Note: the PDK is modified. The flow below ran on ASAP7 with modified .lib files, in which the cells' delays, pin capacitances and power were randomly rescaled. The results are therefore not those of the original ASAP7. The other PDK files (.lef, .gds, wire RC) are unchanged.

<file path="src/rtl/fetch_pkg.sv">
// Shared types for the instruction-fetch stage: FSM encoding, IF/ID bundle and reset defaults.
package fetch_pkg;

  typedef enum logic [1:0] {
    ST_IDLE  = 2'd0,
    ST_FETCH = 2'd1,
    ST_DRAIN = 2'd2,
    ST_HOLD  = 2'd3
  } fetch_state_e;

  localparam logic [31:0] NOP_INSTR_DEF = 32'h0000_0000;
  localparam logic [31:0] RESET_PC_DEF  = 32'h0000_0000;
  localparam int          IFID_W        = 97;

  typedef struct packed {
    logic [31:0] instr;
    logic [31:0] pc;
    logic [31:0] pc4;
    logic        valid;
  } ifid_t;

  function automatic ifid_t ifid_bubble(input logic [31:0] nop);
    ifid_t b;
    b.instr = nop;
    b.pc    = '0;
    b.pc4   = '0;
    b.valid = 1'b0;
    return b;
  endfunction

endpackage

</file>
<file path="src/rtl/fetch_stage.sv">
// Instruction-fetch stage: owns the PC, handshakes with imem, holds the IF/ID register.
// Handshake: imem_req/imem_addr stay stable from rise until a cycle with imem_ready=1; that cycle completes.
module fetch_stage
  import fetch_pkg::*;
#(
  parameter logic [31:0] RESET_PC  = RESET_PC_DEF,
  parameter logic [31:0] NOP_INSTR = NOP_INSTR_DEF
) (
  input  logic        clk,
  input  logic        rst_n,
  input  logic        stall_i,
  input  logic        redirect_i,
  input  logic [31:0] redirect_pc_i,
  output logic        imem_req,
  output logic [31:0] imem_addr,
  input  logic        imem_ready,
  input  logic [31:0] imem_rdata,
  output logic [31:0] instr_o,
  output logic [31:0] pc_o,
  output logic [31:0] pc_plus4_o,
  output logic        valid_o,
  output logic [5:0]  op_o,
  output logic [5:0]  funct_o,
  output logic [1:0]  state_o
);

  fetch_state_e state_q, state_d;
  logic [31:0]  pc_q, pc_d;
  logic [31:0]  drain_addr_q, drain_addr_d;
  ifid_t        ifid_q, ifid_d;
  ifid_t        buf_q, buf_d;
  logic         buf_valid_q, buf_valid_d;

  logic [31:0]  pc_plus4;
  ifid_t        fetched;

  assign imem_req  = (state_q == ST_FETCH) || (state_q == ST_DRAIN);
  assign imem_addr = (state_q == ST_DRAIN) ? drain_addr_q : pc_q;
  assign pc_plus4  = pc_q + 32'd4;

  always_comb begin
    fetched.instr = imem_rdata;
    fetched.pc    = pc_q;
    fetched.pc4   = pc_plus4;
    fetched.valid = 1'b1;
  end

  always_comb begin
    state_d      = state_q;
    pc_d         = pc_q;
    drain_addr_d = drain_addr_q;
    ifid_d       = ifid_q;
    buf_d        = buf_q;
    buf_valid_d  = buf_valid_q;
    if (state_q == ST_IDLE) begin
      state_d = ST_FETCH;
    end else if (redirect_i) begin
      // Redirect wins over stall and completion; a word returned this cycle is dropped.
      ifid_d      = ifid_bubble(NOP_INSTR);
      buf_valid_d = 1'b0;
      pc_d        = {redirect_pc_i[31:2], 2'b00};
      case (state_q)
        ST_FETCH: if (!imem_ready) begin
          drain_addr_d = pc_q;
          state_d      = ST_DRAIN;
        end
        ST_HOLD:  state_d = ST_FETCH;
        ST_DRAIN: if (imem_ready) state_d = ST_FETCH;
        default:  ;
      endcase
    end else begin
      case (state_q)
        ST_FETCH: if (imem_ready) begin
          pc_d = pc_plus4;
          if (stall_i) begin
            buf_d       = fetched;
            buf_valid_d = 1'b1;
            state_d     = ST_HOLD;
          end else begin
            ifid_d = fetched;
          end
        end
        ST_HOLD: if (!stall_i) begin
          ifid_d       = buf_q;
          ifid_d.valid = buf_valid_q;
          buf_valid_d  = 1'b0;
          state_d      = ST_FETCH;
        end
        ST_DRAIN: if (imem_ready) state_d = ST_FETCH;
        default: ;
      endcase
    end
  end

  always_ff @(posedge clk or negedge rst_n) begin
    if (!rst_n) begin
      state_q      <= ST_IDLE;
      pc_q         <= RESET_PC;
      drain_addr_q <= RESET_PC;
      ifid_q       <= ifid_bubble(NOP_INSTR);
      buf_q        <= '0;
      buf_valid_q  <= 1'b0;
    end else begin
      state_q      <= state_d;
      pc_q         <= pc_d;
      drain_addr_q <= drain_addr_d;
      ifid_q       <= ifid_d;
      buf_q        <= buf_d;
      buf_valid_q  <= buf_valid_d;
    end
  end

  assign instr_o    = ifid_q.instr;
  assign pc_o       = ifid_q.pc;
  assign pc_plus4_o = ifid_q.pc4;
  assign valid_o    = ifid_q.valid;
  assign op_o       = ifid_q.instr[31:26];
  assign funct_o    = ifid_q.instr[5:0];
  assign state_o    = state_q;

endmodule

</file>
<file path="config.mk">
export PLATFORM = asap7
export DESIGN_NAME = fetch_stage
export DESIGN_NICKNAME = d
export VERILOG_FILES = /design/src/rtl/fetch_pkg.sv /design/src/rtl/fetch_stage.sv
export SDC_FILE = /design/constraint.sdc
export NUM_CORES = 1
export LEC_CHECK = 0
export ABC_AREA = 1
export BC_NLDM_LIB_FILES = /design/modified/asap7sc7p5t_AO_RVT_FF_nldm_211120.lib /design/modified/asap7sc7p5t_INVBUF_RVT_FF_nldm_220122.lib /design/modified/asap7sc7p5t_OA_RVT_FF_nldm_211120.lib /design/modified/asap7sc7p5t_SIMPLE_RVT_FF_nldm_211120.lib /design/modified/asap7sc7p5t_SEQ_RVT_FF_nldm_220123.lib
export BUFFER_PORTS_ARGS = -buffer_cell BUFx2_ASAP7_75t_R
export CAP_MARGIN = 10
export CELL_PAD_IN_SITES_DETAIL_PLACEMENT = 0
export CELL_PAD_IN_SITES_GLOBAL_PLACEMENT = 1
export CORE_AREA = 2 2 20.5 25.3
export CORNER = BC
export DETAILED_ROUTE_END_ITERATION = 10
export DIE_AREA = 0 0 22.5 27.3
export GPL_TIMING_DRIVEN = 0
export PLACE_DENSITY_LB_ADDON = 0.1
export SLEW_MARGIN = 5
export SYNTH_ARGS = -nofsm -noshare
export SYNTH_HDL_FRONTEND = slang
export SYNTH_SLANG_ARGS = --single-unit
</file>
<file path="constraint.sdc">
# times in ps, capacitances in fF
create_clock -name clk -period 445 [get_ports clk]
set_input_delay 44.5 -clock clk [delete_from_list [all_inputs] [get_ports clk]]
set_output_delay 44.5 -clock clk [all_outputs]
set_load 1 [all_outputs]
</file>
<file path="asap7_excerpts/config.mk">
# Excerpt of asap7/config.mk
# A value set with ?= is a default, which the design's own settings replace.
export DONT_USE_CELLS          = *x1p*_ASAP7* *xp*_ASAP7*
export DONT_USE_CELLS          += SDF* ICG*
export IO_PLACER_H             ?= M4
export IO_PLACER_V             ?= M5
export PLACE_DENSITY ?= 0.60
export MIN_ROUTING_LAYER       ?= M2
export MIN_CLK_ROUTING_LAYER   ?= M4
export MAX_ROUTING_LAYER       ?= M7
</file>
<file path="asap7_excerpts/tech.lef">
# Excerpt of asap7/lef/asap7_tech_1x_201209.lef
LAYER M1
  TYPE ROUTING ;
  DIRECTION VERTICAL ;
  PITCH 0.036 ;
  WIDTH 0.018 ;
END M1
LAYER M2
  TYPE ROUTING ;
  DIRECTION HORIZONTAL ;
  WIDTH 0.018 ;
  PITCH 0.045 0.036 ;
END M2
LAYER M3
  TYPE ROUTING ;
  DIRECTION VERTICAL ;
  PITCH 0.036 ;
  WIDTH 0.018 ;
END M3
LAYER M4
  TYPE ROUTING ;
  DIRECTION HORIZONTAL ;
  PITCH 0.048 ;
  WIDTH 0.024 ;
END M4
LAYER M5
  TYPE ROUTING ;
  DIRECTION VERTICAL ;
  PITCH 0.048 ;
  WIDTH 0.024 ;
END M5
LAYER M6
  TYPE ROUTING ;
  DIRECTION HORIZONTAL ;
  PITCH 0.064 ;
  WIDTH 0.032 ;
END M6
LAYER M7
  TYPE ROUTING ;
  DIRECTION VERTICAL ;
  PITCH 0.064 ;
  WIDTH 0.032 ;
  TYPE ROUTING ;
  DIRECTION VERTICAL ;
END M7
# Excerpt of asap7/lef/asap7sc7p5t_28_R_1x_220121a.lef
SITE asap7sc7p5t
  CLASS CORE ;
  SIZE 0.054 BY 0.270 ;
END asap7sc7p5t
</file>
<file path="asap7_excerpts/setRC.tcl">
# Excerpt of asap7/setRC.tcl
# kohm/um and fF/um, for estimates until the routed wires are extracted.
set_layer_rc -layer M2 -resistance 4.62311E-02 -capacitance 1.84542E-01
set_layer_rc -layer M3 -resistance 3.63251E-02 -capacitance 1.53955E-01
set_layer_rc -layer M4 -resistance 2.03083E-02 -capacitance 1.89434E-01
set_layer_rc -layer M5 -resistance 1.93005E-02 -capacitance 1.71593E-01
set_layer_rc -layer M6 -resistance 1.18619E-02 -capacitance 1.76146E-01
set_layer_rc -layer M7 -resistance 1.25311E-02 -capacitance 1.47030E-01
set_wire_rc -signal -resistance 3.23151E-02 -capacitance 1.73323E-01
set_wire_rc -clock -resistance 5.13971E-02 -capacitance 1.44549E-01
</file>
<file path="asap7_excerpts/modified/cells.lib">
/* modified .lib (not the original values) */
/* An excerpt, not the whole library; the values are the modified ones that the flow read. Cells:
   for some kinds of gate, the type with the most total area after synthesis (run 1). It also covers
   part of the worst setup path after synthesis (run 1). Some of that path's arcs have their delay
   table, with only the index points near the path's slews and loads. Where several tables fit an
   arc's edges, the slowest sets its delay; tables that set no delay on this path are left out.
   Further tables are examples, with their first few index points only. Units and nominal
   conditions, the same in each file, are given once. Everything else is left out. */
/* /design/modified/asap7sc7p5t_AO_RVT_FF_nldm_211120.lib (modified) */
library (asap7sc7p5t_AO_RVT_FF_nldm_211120) {
  delay_model : table_lookup;
  capacitive_load_unit (1,ff);
  leakage_power_unit : "1pW";
  time_unit : "1ps";
  voltage_unit : "1V";
  nom_voltage : 0.77;
  lu_table_template (delay_template_7x7_x1) {
    variable_1 : input_net_transition;
    variable_2 : total_output_net_capacitance;
  }
  power_lut_template (power_template_7x7_x1) {
    variable_1 : input_transition_time;
    variable_2 : total_output_net_capacitance;
  }
  cell (AO21x1_ASAP7_75t_R) {
    area : 0.08748;
    leakage_power () {
      value : 70.533;
    }
    pin (Y) {
      direction : output;
      function : "(A1 * A2) + (B)";
      max_capacitance : 46.08;
      timing () {
        related_pin : "B";
        timing_sense : positive_unate;
        timing_type : combinational;
        when : "(!A1 * A2)";
        cell_fall (delay_template_7x7_x1) {
          index_1 ("10, 20, 40, 80");
          index_2 ("0.72, 1.44");
          values ( \
            "16.2617, 18.4683", \
            "18.3712, 20.5997", \
            "21.6286, 23.9423", \
            "26.4933, 28.9177" \
          );
        }
      }
      internal_power () {
        related_pin : "B";
        when : "(!A1 * !A2)";
        rise_power (power_template_7x7_x1) {
          index_1 ("5, 10, 20");
          index_2 ("0.72, 1.44");
          values ( \
            "0.0884397, 0.0926003", \
            "0.0841932, 0.0876168", \
            "0.0817068, 0.0848102" \
          );
        }
      }
    }
    pin (A1) {
      direction : input;
      capacitance : 0.465006;
    }
    pin (A2) {
      direction : input;
      capacitance : 0.47563;
    }
    pin (B) {
      direction : input;
      capacitance : 0.475847;
    }
  }
}
/* /design/modified/asap7sc7p5t_INVBUF_RVT_FF_nldm_220122.lib (modified) */
library (asap7sc7p5t_INVBUF_RVT_FF_nldm_211120) {
  lu_table_template (delay_template_7x7_x1) {
    variable_1 : input_net_transition;
    variable_2 : total_output_net_capacitance;
  }
  cell (BUFx2_ASAP7_75t_R) {
    area : 0.0729;
    leakage_power () {
      value : 79.1505;
    }
    pin (Y) {
      direction : output;
      function : "A";
      max_capacitance : 92.16;
      timing () {
        related_pin : "A";
        timing_sense : positive_unate;
        timing_type : combinational;
        cell_fall (delay_template_7x7_x1) {
          index_1 ("10, 20, 40");
          index_2 ("5.76, 11.52");
          values ( \
            "32.1779, 42.7959", \
            "36.9775, 47.531", \
            "44.6475, 55.3396" \
          );
        }
      }
    }
    pin (A) {
      direction : input;
      capacitance : 0.559731;
    }
  }
  cell (INVx1_ASAP7_75t_R) {
    area : 0.04374;
    leakage_power () {
      value : 47.6197;
    }
    pin (Y) {
      direction : output;
      function : "!A";
      max_capacitance : 46.08;
    }
    pin (A) {
      direction : input;
      capacitance : 0.704227;
    }
  }
  cell (INVx2_ASAP7_75t_R) {
    area : 0.05832;
    pin (Y) {
      direction : output;
      function : "!A";
      max_capacitance : 92.16;
      timing () {
        related_pin : "A";
        timing_sense : negative_unate;
        timing_type : combinational;
        cell_rise (delay_template_7x7_x1) {
          index_1 ("20, 40, 80");
          index_2 ("2.88, 5.76");
          values ( \
            "14.6418, 20.5906", \
            "19.4364, 27.5081", \
            "26.2135, 36.963" \
          );
        }
      }
    }
    pin (A) {
      direction : input;
      capacitance : 1.36006;
    }
  }
}
/* /design/modified/asap7sc7p5t_OA_RVT_FF_nldm_211120.lib (modified) */
library (asap7sc7p5t_OA_RVT_FF_nldm_211120) {
  lu_table_template (delay_template_7x7_x1) {
    variable_1 : input_net_transition;
    variable_2 : total_output_net_capacitance;
  }
  cell (OAI21x1_ASAP7_75t_R) {
    area : 0.11664;
    leakage_power () {
      value : 78.7542;
    }
    pin (Y) {
      direction : output;
      function : "(!A1 * !A2) + (!B)";
      max_capacitance : 46.08;
      timing () {
        related_pin : "A2";
        timing_sense : negative_unate;
        timing_type : combinational;
        cell_rise (delay_template_7x7_x1) {
          index_1 ("5, 10, 20");
          index_2 ("0.72, 1.44, 2.88");
          values ( \
            "7.47004, 9.31039, 12.9302", \
            "8.621, 10.4875, 14.1234", \
            "10.4099, 12.5418, 16.4726" \
          );
        }
      }
    }
    pin (A1) {
      direction : input;
      capacitance : 1.14007;
    }
    pin (A2) {
      direction : input;
      capacitance : 0.992606;
    }
    pin (B) {
      direction : input;
      capacitance : 1.26858;
    }
  }
}
/* /design/modified/asap7sc7p5t_SIMPLE_RVT_FF_nldm_211120.lib (modified) */
library (asap7sc7p5t_SIMPLE_RVT_FF_nldm_250407) {
  lu_table_template (delay_template_7x7) {
    variable_1 : input_net_transition;
    variable_2 : total_output_net_capacitance;
  }
  power_lut_template (power_template_7x7) {
    variable_1 : input_transition_time;
    variable_2 : total_output_net_capacitance;
  }
  cell (AND2x2_ASAP7_75t_R) {
    area : 0.08748;
    pin (Y) {
      direction : output;
      function : "(A * B)";
      max_capacitance : 92.16;
      timing () {
        related_pin : "A";
        timing_sense : positive_unate;
        timing_type : combinational;
        cell_fall (delay_template_7x7) {
          index_1 ("20, 40");
          index_2 ("2.88, 5.76, 11.52");
          values ( \
            "29.578, 34.7288, 44.1107", \
            "36.7677, 42.0307, 51.4756" \
          );
        }
      }
    }
    pin (A) {
      direction : input;
      capacitance : 0.63339;
    }
    pin (B) {
      direction : input;
      capacitance : 0.646252;
    }
  }
  cell (AND3x1_ASAP7_75t_R) {
    area : 0.08748;
    cell_leakage_power : 65.1271;
    leakage_power () {
      value : 65.1271;
    }
    pin (Y) {
      direction : output;
      function : "(A * B * C)";
      max_capacitance : 46.08;
    }
    pin (A) {
      direction : input;
      capacitance : 0.731721;
    }
    pin (B) {
      direction : input;
      capacitance : 0.685941;
    }
    pin (C) {
      direction : input;
      capacitance : 0.722867;
    }
  }
  cell (NAND2x1_ASAP7_75t_R) {
    area : 0.08748;
    cell_leakage_power : 66.4507;
    leakage_power () {
      value : 66.4507;
    }
    pin (Y) {
      direction : output;
      function : "(!A) + (!B)";
      max_capacitance : 46.08;
    }
    pin (A) {
      direction : input;
      capacitance : 0.798445;
    }
    pin (B) {
      direction : input;
      capacitance : 0.799607;
    }
  }
  cell (NAND2x2_ASAP7_75t_R) {
    area : 0.1458;
    pin (Y) {
      direction : output;
      function : "(!A) + (!B)";
      max_capacitance : 92.16;
      timing () {
        related_pin : "B";
        timing_sense : negative_unate;
        timing_type : combinational;
        cell_fall (delay_template_7x7) {
          index_1 ("40, 80, 160");
          index_2 ("1.44, 2.88, 5.76, 11.52");
          values ( \
            "11.2732, 15.2895, 21.6235, 31.4363", \
            "13.0969, 18.3122, 26.8123, 39.8825", \
            "14.1361, 21.1234, 32.3196, 49.8461" \
          );
        }
      }
    }
    pin (A) {
      direction : input;
      capacitance : 1.55333;
    }
    pin (B) {
      direction : input;
      capacitance : 1.6441;
    }
  }
  cell (NOR2x1_ASAP7_75t_R) {
    area : 0.08748;
    cell_leakage_power : 38.992;
    leakage_power () {
      value : 38.992;
    }
    pin (Y) {
      direction : output;
      function : "(!A * !B)";
      max_capacitance : 46.08;
      internal_power () {
        related_pin : "B";
        rise_power (power_template_7x7) {
          index_1 ("5, 10");
          index_2 ("0.72, 1.44, 2.88");
          values ( \
            "0.501188, 0.512771, 0.522086", \
            "0.488311, 0.497916, 0.510574" \
          );
        }
      }
    }
    pin (A) {
      direction : input;
      capacitance : 1.1766;
    }
    pin (B) {
      direction : input;
      capacitance : 1.19253;
    }
  }
  cell (NOR3x2_ASAP7_75t_R) {
    area : 0.2916;
    pin (Y) {
      direction : output;
      function : "(!A * !B * !C)";
      max_capacitance : 92.16;
      timing () {
        related_pin : "B";
        timing_sense : negative_unate;
        timing_type : combinational;
        cell_rise (delay_template_7x7) {
          index_1 ("20, 40");
          index_2 ("5.76, 11.52, 23.04, 46.08");
          values ( \
            "26.2974, 37.541, 59.7834, 104.114", \
            "31.352, 44.1181, 66.7689, 111.151" \
          );
        }
      }
    }
    pin (A) {
      direction : input;
      capacitance : 3.13251;
    }
    pin (B) {
      direction : input;
      capacitance : 3.06228;
    }
    pin (C) {
      direction : input;
      capacitance : 2.84243;
    }
  }
  cell (OR2x2_ASAP7_75t_R) {
    area : 0.08748;
    cell_leakage_power : 116.411;
    leakage_power () {
      value : 116.411;
    }
    pin (Y) {
      direction : output;
      function : "(A) + (B)";
      max_capacitance : 92.16;
      timing () {
        related_pin : "A";
        timing_sense : positive_unate;
        timing_type : combinational;
        cell_rise (delay_template_7x7) {
          index_1 ("5, 10, 20");
          index_2 ("1.44, 2.88");
          values ( \
            "15.5692, 18.1365", \
            "17.2704, 19.831", \
            "20.4766, 23.0372" \
          );
        }
      }
    }
    pin (A) {
      direction : input;
      capacitance : 0.62579;
    }
    pin (B) {
      direction : input;
      capacitance : 0.623526;
    }
  }
  cell (TIEHIx1_ASAP7_75t_R) {
    area : 0.04374;
    cell_leakage_power : 1.107;
    leakage_power () {
      value : 1.107;
    }
    pin (H) {
      direction : output;
      function : "1";
    }
  }
  cell (XOR2x2_ASAP7_75t_R) {
    area : 0.16038;
    cell_leakage_power : 127.753;
    leakage_power () {
      value : 127.753;
    }
    pin (Y) {
      direction : output;
      function : "(A * !B) + (!A * B)";
      max_capacitance : 92.16;
      timing () {
        related_pin : "A";
        timing_sense : non_unate;
        timing_type : combinational;
        cell_rise (delay_template_7x7) {
          index_1 ("5, 10, 20");
          index_2 ("1.44, 2.88");
          values ( \
            "37.5534, 41.7563", \
            "39.9389, 44.1485", \
            "44.0875, 48.3006" \
          );
        }
      }
    }
    pin (A) {
      direction : input;
      capacitance : 0.91616;
    }
    pin (B) {
      direction : input;
      capacitance : 0.995201;
    }
  }
}
/* /design/modified/asap7sc7p5t_SEQ_RVT_FF_nldm_220123.lib (modified) */
library (asap7sc7p5t_SEQ_RVT_FF_nldm_220123) {
  lu_table_template (delay_template_7x7) {
    variable_1 : input_net_transition;
    variable_2 : total_output_net_capacitance;
  }
  power_lut_template (passive_power_template_7x1) {
    variable_1 : input_transition_time;
  }
  cell (DFFASRHQNx1_ASAP7_75t_R) {
    area : 0.37908;
    leakage_power () {
      value : 291.727;
    }
    pin (QN) {
      direction : output;
      function : "IQN";
      max_capacitance : 46.08;
      timing () {
        related_pin : "CLK";
        timing_sense : non_unate;
        timing_type : rising_edge;
        cell_fall (delay_template_7x7) {
          index_1 ("5, 10, 20");
          index_2 ("2.88, 5.76, 11.52");
          values ( \
            "72.9403, 87.9682, 112.204", \
            "75.3394, 90.3628, 114.598", \
            "79.7146, 94.7388, 118.97" \
          );
        }
      }
    }
    pin (CLK) {
      direction : input;
      capacitance : 0.377364;
      internal_power () {
        when : "(!D * !RESETN * !SETN * !QN)";
        rise_power (passive_power_template_7x1) {
          index_1 ("5, 10, 20");
          values ( \
            "0.277635, 0.273618, 0.269727" \
          );
        }
      }
    }
    pin (D) {
      direction : input;
      capacitance : 0.467572;
    }
    pin (RESETN) {
      direction : input;
      capacitance : 0.602182;
    }
    pin (SETN) {
      direction : input;
      capacitance : 0.873345;
    }
    ff (IQN,IQNN) {
      clear : "!SETN";
      clocked_on : "CLK";
      next_state : "!D";
      preset : "!RESETN";
    }
  }
}
</file>
# results with the modified .lib
# The excerpt's cells in the synthesized netlist (run 1)
[synth_cell_usage]
columns = ["cell_type", "n", "total_area_um2"]
rows = [
  ["DFFASRHQNx1", 248, 94.012],
  ["AO21x1", 232, 20.295],
  ["NOR2x1", 195, 17.059],
  ["NAND2x1", 131, 11.460],
  ["INVx1", 180, 7.873],
  ["OAI21x1", 56, 6.532],
  ["BUFx2", 79, 5.759],
  ["AND3x1", 35, 3.062],
  ["AND2x2", 29, 2.537],
  ["XOR2x2", 6, 0.962],
  ["OR2x2", 7, 0.612],
  ["INVx2", 6, 0.350],
  ["NAND2x2", 2, 0.292],
  ["NOR3x2", 1, 0.292],
  ["TIEHIx1", 1, 0.044],
  ["types not in the excerpt (17)", 216, 26.040],
  ["all cells", 1424, 197.180],
]

# Worst setup path after synthesis (run 1), arc by arc
# No wires, ideal clock.
[synth_path_start]
kind = "register to register"
launch_clock_arrival_ps = 0.0
[synth_arcs]
columns = ["cell_type", "pins", "edge_in_out", "input_transition_ps", "fanout", "load_cap_fF", "arc_delay_ps", "out_arrival_ps"]
rows = [
  ["DFFASRHQNx1", "CLK to QN", "rise to fall", 0.0, 5, 6.14, 87.2, 87.2],
  ["INVx2", "A to Y", "fall to rise", 65.8, 6, 3.89, 27.3, 114.4],
  ["NAND2x1", "B to Y", "rise to fall", 33.5, 5, 3.40, 21.6, 136.0],
  ["AND2x2", "A to Y", "fall to fall", 29.0, 3, 4.94, 36.5, 172.5],
  ["NOR3x2", "B to Y", "fall to rise", 21.4, 10, 12.03, 39.0, 211.5],
  ["NAND2x2", "B to Y", "rise to fall", 65.3, 4, 3.09, 17.8, 229.3],
  ["BUFx2", "A to Y", "fall to fall", 25.2, 10, 6.14, 39.7, 269.0],
  ["AO21x1", "B to Y", "fall to fall", 28.3, 1, 0.99, 20.6, 289.6],
  ["OAI21x1", "A2 to Y", "fall to rise", 9.4, 1, 0.47, 7.8, 297.4],
]
[synth_path_end]
arrival_time_ps = 297.4
required_ps = 421.5
path_slack_ps = 124.1

# results with the modified .lib
==> impl_metrics.env, run 1 <==
export IMPL_outcome="complete, no violations"
export IMPL_fin_worst_skew_ps=7.80
export IMPL_cts_sinks=248
export IMPL_clockBufferDepth=3
export IMPL_synth_area_um2=197
export IMPL_crit_family="simple AND/OR/NAND/NOR gates"
export IMPL_p_switching_mw=1.79
export IMPL_remaining_drc_errors=0
export IMPL_finalCritPeriodShare_pct=89.0
export IMPL_ys_ff_latch=248
export IMPL_vias=15100
export IMPL_rows=85
export IMPL_yosysSeqAreaShare_pct=47.7
export IMPL_grt_pass1_wl_um=8080
export IMPL_path_buf_inv=2
export IMPL_area_delta_synth_final_pct=25.4
export IMPL_criticalPathCategory="reg -> reg"
export IMPL_setup_viol=0
export IMPL_fin_nets=2148
export IMPL_syn_instance_count=1424
export IMPL_placed_cells=2051
export IMPL_num_antenna_cells=0
export IMPL_ioPinCount=213
export IMPL_total_power_mw=4.35
export IMPL_seq_power_share_pct=32.5
export IMPL_ir_drop_v=0.00475
export IMPL_holdCritPathClass="in -> reg"
export IMPL_cts_buffers=14
export IMPL_grt_use_total_pct=10.3
export IMPL_holdWs_ps=5.22
export IMPL_root_buffer="BUFx8"
export IMPL_finalNonFillerCells=2256
export IMPL_die_width_um=22.5
export IMPL_startpoint_type="register"
export IMPL_dp_hpwl_um=4130
export IMPL_port_buffers=203
export IMPL_tightest_slew_ps=243
export IMPL_start_util_pct=46.7
export IMPL_cpPeakStageDelay_ps=102
export IMPL_clk_pin_slew_worst_paths_ps=19
export IMPL_drtIter0Drc=331
export IMPL_cp_data_arrival_time_ps=473
export IMPL_tritoncts="built"
export IMPL_viasPerCell=6.71
export IMPL_power_share_clock_pct=13.6
export IMPL_die_h_um=27.3
export IMPL_min_period_ps=396
export IMPL_final_common_cell="BUFx2"
export IMPL_crit_required_ps=522
export IMPL_grt_pass1_vias=13700
export IMPL_power_internal_mw=2.55
export IMPL_fmax_mhz=2520
export IMPL_ys_types=32
export IMPL_slew_viol_final=0
export IMPL_avgRoutedWirePerCell_um=2.38
export IMPL_p_leak_nw=118
export IMPL_grt_max_degree=97
export IMPL_grt_overflow_total=0
export IMPL_yosysWarnings=1
export IMPL_layout_common_cells="BUFx2 (464), DFFASRHQNx1 (248), TIEHIx1 (248)"
export IMPL_maxCapViolations=0
export IMPL_wl_um=5370
export IMPL_p_comb_share_pct=53.9
export IMPL_cts_setup_buffers=0
export IMPL_critPathMaxFanout=5
export IMPL_rsz0062_at_grt="no"
export IMPL_dieArea_um2=614
export IMPL_p_sw_share_pct=41.3
export IMPL_tns_ps=0
export IMPL_endpoint_kind="register"
export IMPL_place_gp_congestion=0.591
export IMPL_synth_area_per_cell_um2=0.138
export IMPL_core_um2=423
export IMPL_slowest_stage="DFFASRHQNx1"
export IMPL_cts_max_level=1
export IMPL_fillCellCount=2438
export IMPL_cp_common_cell="NAND2x1"
export IMPL_dr_pass1_iters=4
export IMPL_powerDensity_nw_per_um2=17600
export IMPL_slew_headroom_pct=24.0
export IMPL_drive_gt1_share_pct=29.0
export IMPL_clk_latency_ps=100
export IMPL_cp_cell_sequence="INVx2 -> NAND2x1 -> NOR2x1 -> NAND2x1 -> NOR2x1 -> NAND2x1 -> AO21x1 -> AO21x1 -> BUFx2"
export IMPL_ant_nets=0
export IMPL_hold_violations=0
cell families (layout without fill, tap and decap cells):
family | count (synthesis) | after routing | synth area share [%]
buf+inv | 290 | 700 | 8.27
simple gates | 416 | 416 | 19.1
xor+xnor | 7 | 7 | 0.569
compound gates | 461 | 461 | 24.4
flops | 248 | 248 | 47.7
other cells | 2 | 254 | 0.0444
cell usage after synthesis (all sizes together):
| master | count | share of area, % |
|---|---|---|
| NAND3 | 8 | 0.65 |
| DFFASRHQN | 248 | 48 |
| NOR3 | 3 | 0.31 |
| INV | 187 | 4.2 |
| AND3 | 35 | 1.6 |
| AO21 | 232 | 10 |
| TIEHI | 1 | 0.022 |
| OR3 | 1 | 0.044 |
| AO22 | 74 | 4.9 |
| OAI22 | 13 | 0.96 |
| TIELO | 1 | 0.022 |
| NOR2 | 197 | 8.8 |
| BUF | 103 | 4.1 |
| OA211 | 1 | 0.059 |
| XOR2 | 6 | 0.49 |
| OR4 | 3 | 0.16 |
| AOI21 | 48 | 2.8 |
| AO31 | 1 | 0.12 |
| XNOR2 | 1 | 0.081 |
| OR2 | 7 | 0.31 |
| NAND2 | 133 | 6.0 |
| AND2 | 29 | 1.3 |
| OAI21 | 56 | 3.3 |
| OA21 | 36 | 1.9 |
power groups by stage:
stage                     logic, mW  clock network (mW)  registers, mW
after detailed placement       2.21                   0           1.43
after global placement         2.19                   0           1.44
after global routing           2.48               0.623           1.43
final                          2.34               0.593           1.41
after CTS                      2.36               0.599           1.41
after floorplan                1.59                   0           1.40
path summary, 6_finish.rpt:
path,start,endpoint,slack (ps),cells past startpoint
setup / recovery,pc_q[2],pc_q[18],49,9
hold / removal,redirect_pc_i[27],pc_q[27],5,6
setup reg to reg,pc_q[2],pc_q[18],49,9
hold reg to reg,buf_q[35],buf_q[35],55,1
max in group asynchronous,rst_n,pc_q[21],301,6
min in group asynchronous,rst_n,instr_o[26],22,5
worst reg2reg max path, stage by stage, from the launching register on:
cell and delay (ps):
DFFASRHQNx1 102, INVx2 37, NAND2x1 32, NOR2x1 32, NAND2x1 35, NOR2x1 43
NAND2x1 38, AO21x1 22, AO21x1 14, BUFx2 19
layout make-up:
type,count,area [um2],area share (%)
Buffer,103,8.00,3.24
Clock buffer,18,4.68,1.89
Clock inverter,5,0.554,0.224
Inverter,187,8.30,3.36
Multi-Input combinational cell,884,86.8,35.1
Sequential cell,248,94.0,38.0
Tap cell,170,4.96,2.01
Tie cell,254,11.1,4.49
Timing Repair Buffer,387,28.8,11.7
metal layers:
| metal | wire [um] | GRT usage, % |
|---|---|---|
| M2 | 2050 | 24.2 |
| M3 | 2700 | 22.1 |
| M4 | 501 | 2.21 |
| M5 | 114 | 1.54 |
| M6 | 0 | 0 |
| M7 | 0 | 0 |
sequential cells by signal (all words and copies together), names as in the netlist:
signal	cells
buf_q	92
instr_o	32
drain_addr_q	30
pc_o	30
pc_plus4_o	30
pc_q	30
state_o	2
buf_valid_q	1
valid_o	1
repair_timing:
action,4_1_cts,5_1_grt
hold buffers,181,1
hold endpoints to repair,167,4
setup endpoints to repair,0,0
resized for setup,0,0
per-stage QoR:
stage / util [%] / setup slack [ps] / instance area [um2]
3_5_place_dp: 54.1 / 75.7 / 229
3_3_place_gp: 53.9 / 21.0 / 228
6_report: 58.5 / 49.0 / 247
4_1_cts: 58.5 / 43.4 / 247
5_1_grt: 58.5 / 36.7 / 247
2_1_floorplan: - / 124 / 208
(Power assumes the default switching activity.)
==> run 2, diff against run 1 <==
BUFFER_PORTS_ARGS = unset   (was -buffer_cell BUFx2_ASAP7_75t_R)
CORE_AREA = 2 2 19.7 24.3   (was 2 2 20.5 25.3)
CTS_CLUSTER_SIZE = 25   (was unset)
DIE_AREA = 0 0 21.7 26.3   (was 0 0 22.5 27.3)
DONT_BUFFER_PORTS = 1   (was unset)
# results with the modified .lib
==> impl_metrics.env, run 2 (synthesized netlist as in run 1, its figures left out) <==
export IMPL_outcome="complete, no violations"
export IMPL_regToRegSetupSlack_ps=47
export IMPL_die_width_um=21.7
export IMPL_wl_m3_um=2650
export IMPL_design_area_um2=237
export IMPL_final_common_cell="BUFx2"
export IMPL_cts_setup_buffers=0
export IMPL_layout_common_cells="BUFx2 (334), DFFASRHQNx1 (248), TIEHIx1 (248)"
export IMPL_fillCellCount=2187
export IMPL_slew_headroom_pct=39.4
export IMPL_path_buf_inv=3
export IMPL_fmax_mhz=2510
export IMPL_tightest_slew_ps=194
export IMPL_cts_buffers=14
export IMPL_fin_nets=2016
export IMPL_critPathMaxFanout=6
export IMPL_grt_pass1_wl_um=7900
export IMPL_endpoint_kind="register"
export IMPL_grt_use_total_pct=10.8
export IMPL_final_core_util_pct=60.8
export IMPL_placed_cell_area_um2=213
export IMPL_setup_viol=0
export IMPL_dr_wl_m4_um=656
export IMPL_die_h_um=26.3
export IMPL_clk_latency_ps=102
export IMPL_dieArea_um2=571
export IMPL_ant_nets=0
export IMPL_num_antenna_cells=0
export IMPL_area_delta_synth_final_pct=20.2
export IMPL_remaining_drc_errors=0
export IMPL_clockBufferDepth=3
export IMPL_crit_family="simple AND/OR/NAND/NOR gates"
export IMPL_clk_pin_slew_worst_paths_ps=20
export IMPL_grt_overflow_total=0
export IMPL_vias=14700
export IMPL_ioPinCount=213
export IMPL_grt_max_degree=249
export IMPL_wl_um=5280
export IMPL_cp_common_cell="NAND2x1"
export IMPL_ir_drop_v=0.00524
export IMPL_slew_viol_final=0
export IMPL_cpPeakStageDelay_ps=99
export IMPL_holdWs_ps=4.42
export IMPL_tritoncts="built"
export IMPL_port_buffers=0
export IMPL_maxCapViolations=0
export IMPL_place_gp_congestion=0.599
export IMPL_cp_data_arrival_time_ps=497
export IMPL_startpoint_type="register"
export IMPL_tns_ps=0
export IMPL_core_um2=390
export IMPL_powerDensity_nw_per_um2=17700
export IMPL_finalCritPeriodShare_pct=89.4
export IMPL_avgRoutedWirePerCell_um=2.49
export IMPL_crit_required_ps=544
export IMPL_slowest_stage="DFFASRHQNx1"
export IMPL_criticalPathCategory="reg -> reg"
export IMPL_dr_pass1_iters=4
export IMPL_drive_gt1_share_pct=24.1
export IMPL_grt_pass1_vias=13300
export IMPL_cts_hold_buf=247
export IMPL_holdCritPathClass="in -> reg"
export IMPL_dp_hpwl_um=3950
export IMPL_hold_violations=0
export IMPL_cts_max_level=1
export IMPL_largest_register_ffs=92
export IMPL_start_util_pct=50.6
export IMPL_m2_length_um=1850
export IMPL_root_buffer="BUFx8"
export IMPL_cp_cell_sequence="INVx2 -> NAND2x1 -> NOR2x1 -> NAND2x1 -> NOR2x1 -> NAND3x1 -> NAND2x1 -> OAI21x1 -> BUFx2 -> NAND2x1 -> BUFx2"
export IMPL_min_period_ps=398
export IMPL_p_leak_nw=112
export IMPL_rows=82
export IMPL_rsz0062_at_grt="no"
export IMPL_fin_worst_skew_ps=9.29
export IMPL_largest_register="buf_q"
export IMPL_drtIter0Drc=354
export IMPL_viasPerCell=6.93
export IMPL_cts_sinks=248
==> run 2: cell count changes in the layout (fill, tap and decap cells not counted), sizes merged <==
cell,before,now
BUF,508,376
CKINVDC,1,0
INV,191,192
==> run 2: layout make-up <==
class	count	area, um2	area share (%)
Timing Repair Buffer	255	19.2	8.09
Clock buffer	18	4.59	1.94
Tap cell	164	4.78	2.02
Multi-Input combinational cell	884	86.8	36.6
Buffer	103	8.00	3.38
Tie cell	254	11.1	4.69
Inverter	187	8.30	3.50
Clock inverter	5	0.335	0.141
Sequential cell	248	94.0	39.7
==> run 2: stage by stage <==
step                      cells  worst slack, ps  total power, mW
after floorplan            1676              124             2.99
after global placement     1840             78.5             3.33
after detailed placement   1840             75.7             3.35
after CTS                  2110             49.0             4.19
after global routing       2118             31.4             4.37
final                      2118             47.4             4.19
==> run 2: metal layers <==
| layer | vias up | global-route usage, % | part of all wire [%] |
|---|---|---|---|
| M7 | - | 0 | 0 |
| M6 | 0 | 0 | 0 |
| M5 | 0 | 1.92 | 2.6 |
| M4 | 116 | 4.10 | 12 |
| M3 | 943 | 22.9 | 50 |
| M2 | 8239 | 23.7 | 35 |
| M1 | 5379 | - | - |
==> run 2: worst paths after layout <==
path | start | to | cells after the start
worst max-delay path | pc_q[2] | pc_q[25] | 11
worst min-delay path | stall_i | buf_valid_q | 7
worst max register to register | pc_q[2] | pc_q[25] | 11
worst min register to register | buf_q[35] | buf_q[35] | 1
max in group asynchronous | rst_n | drain_addr_q[8] | 7
min in group asynchronous | rst_n | pc_o[24] | 5
==> run 2: power breakdown <==
group	switching, mW	internal [mW]
sequential	0.279	1.13
clock	0.252	0.334
combinational	1.23	0.957
==> run 2: worst reg2reg max path, stage by stage, from the launching register on <==
cell	delay, ps
DFFASRHQNx1	99
INVx2	33
NAND2x1	31
NOR2x1	31
NAND2x1	46
NOR2x1	45
NAND3x1	22
NAND2x1	23
OAI21x1	12
BUFx2	24
NAND2x1	7
BUFx2	21
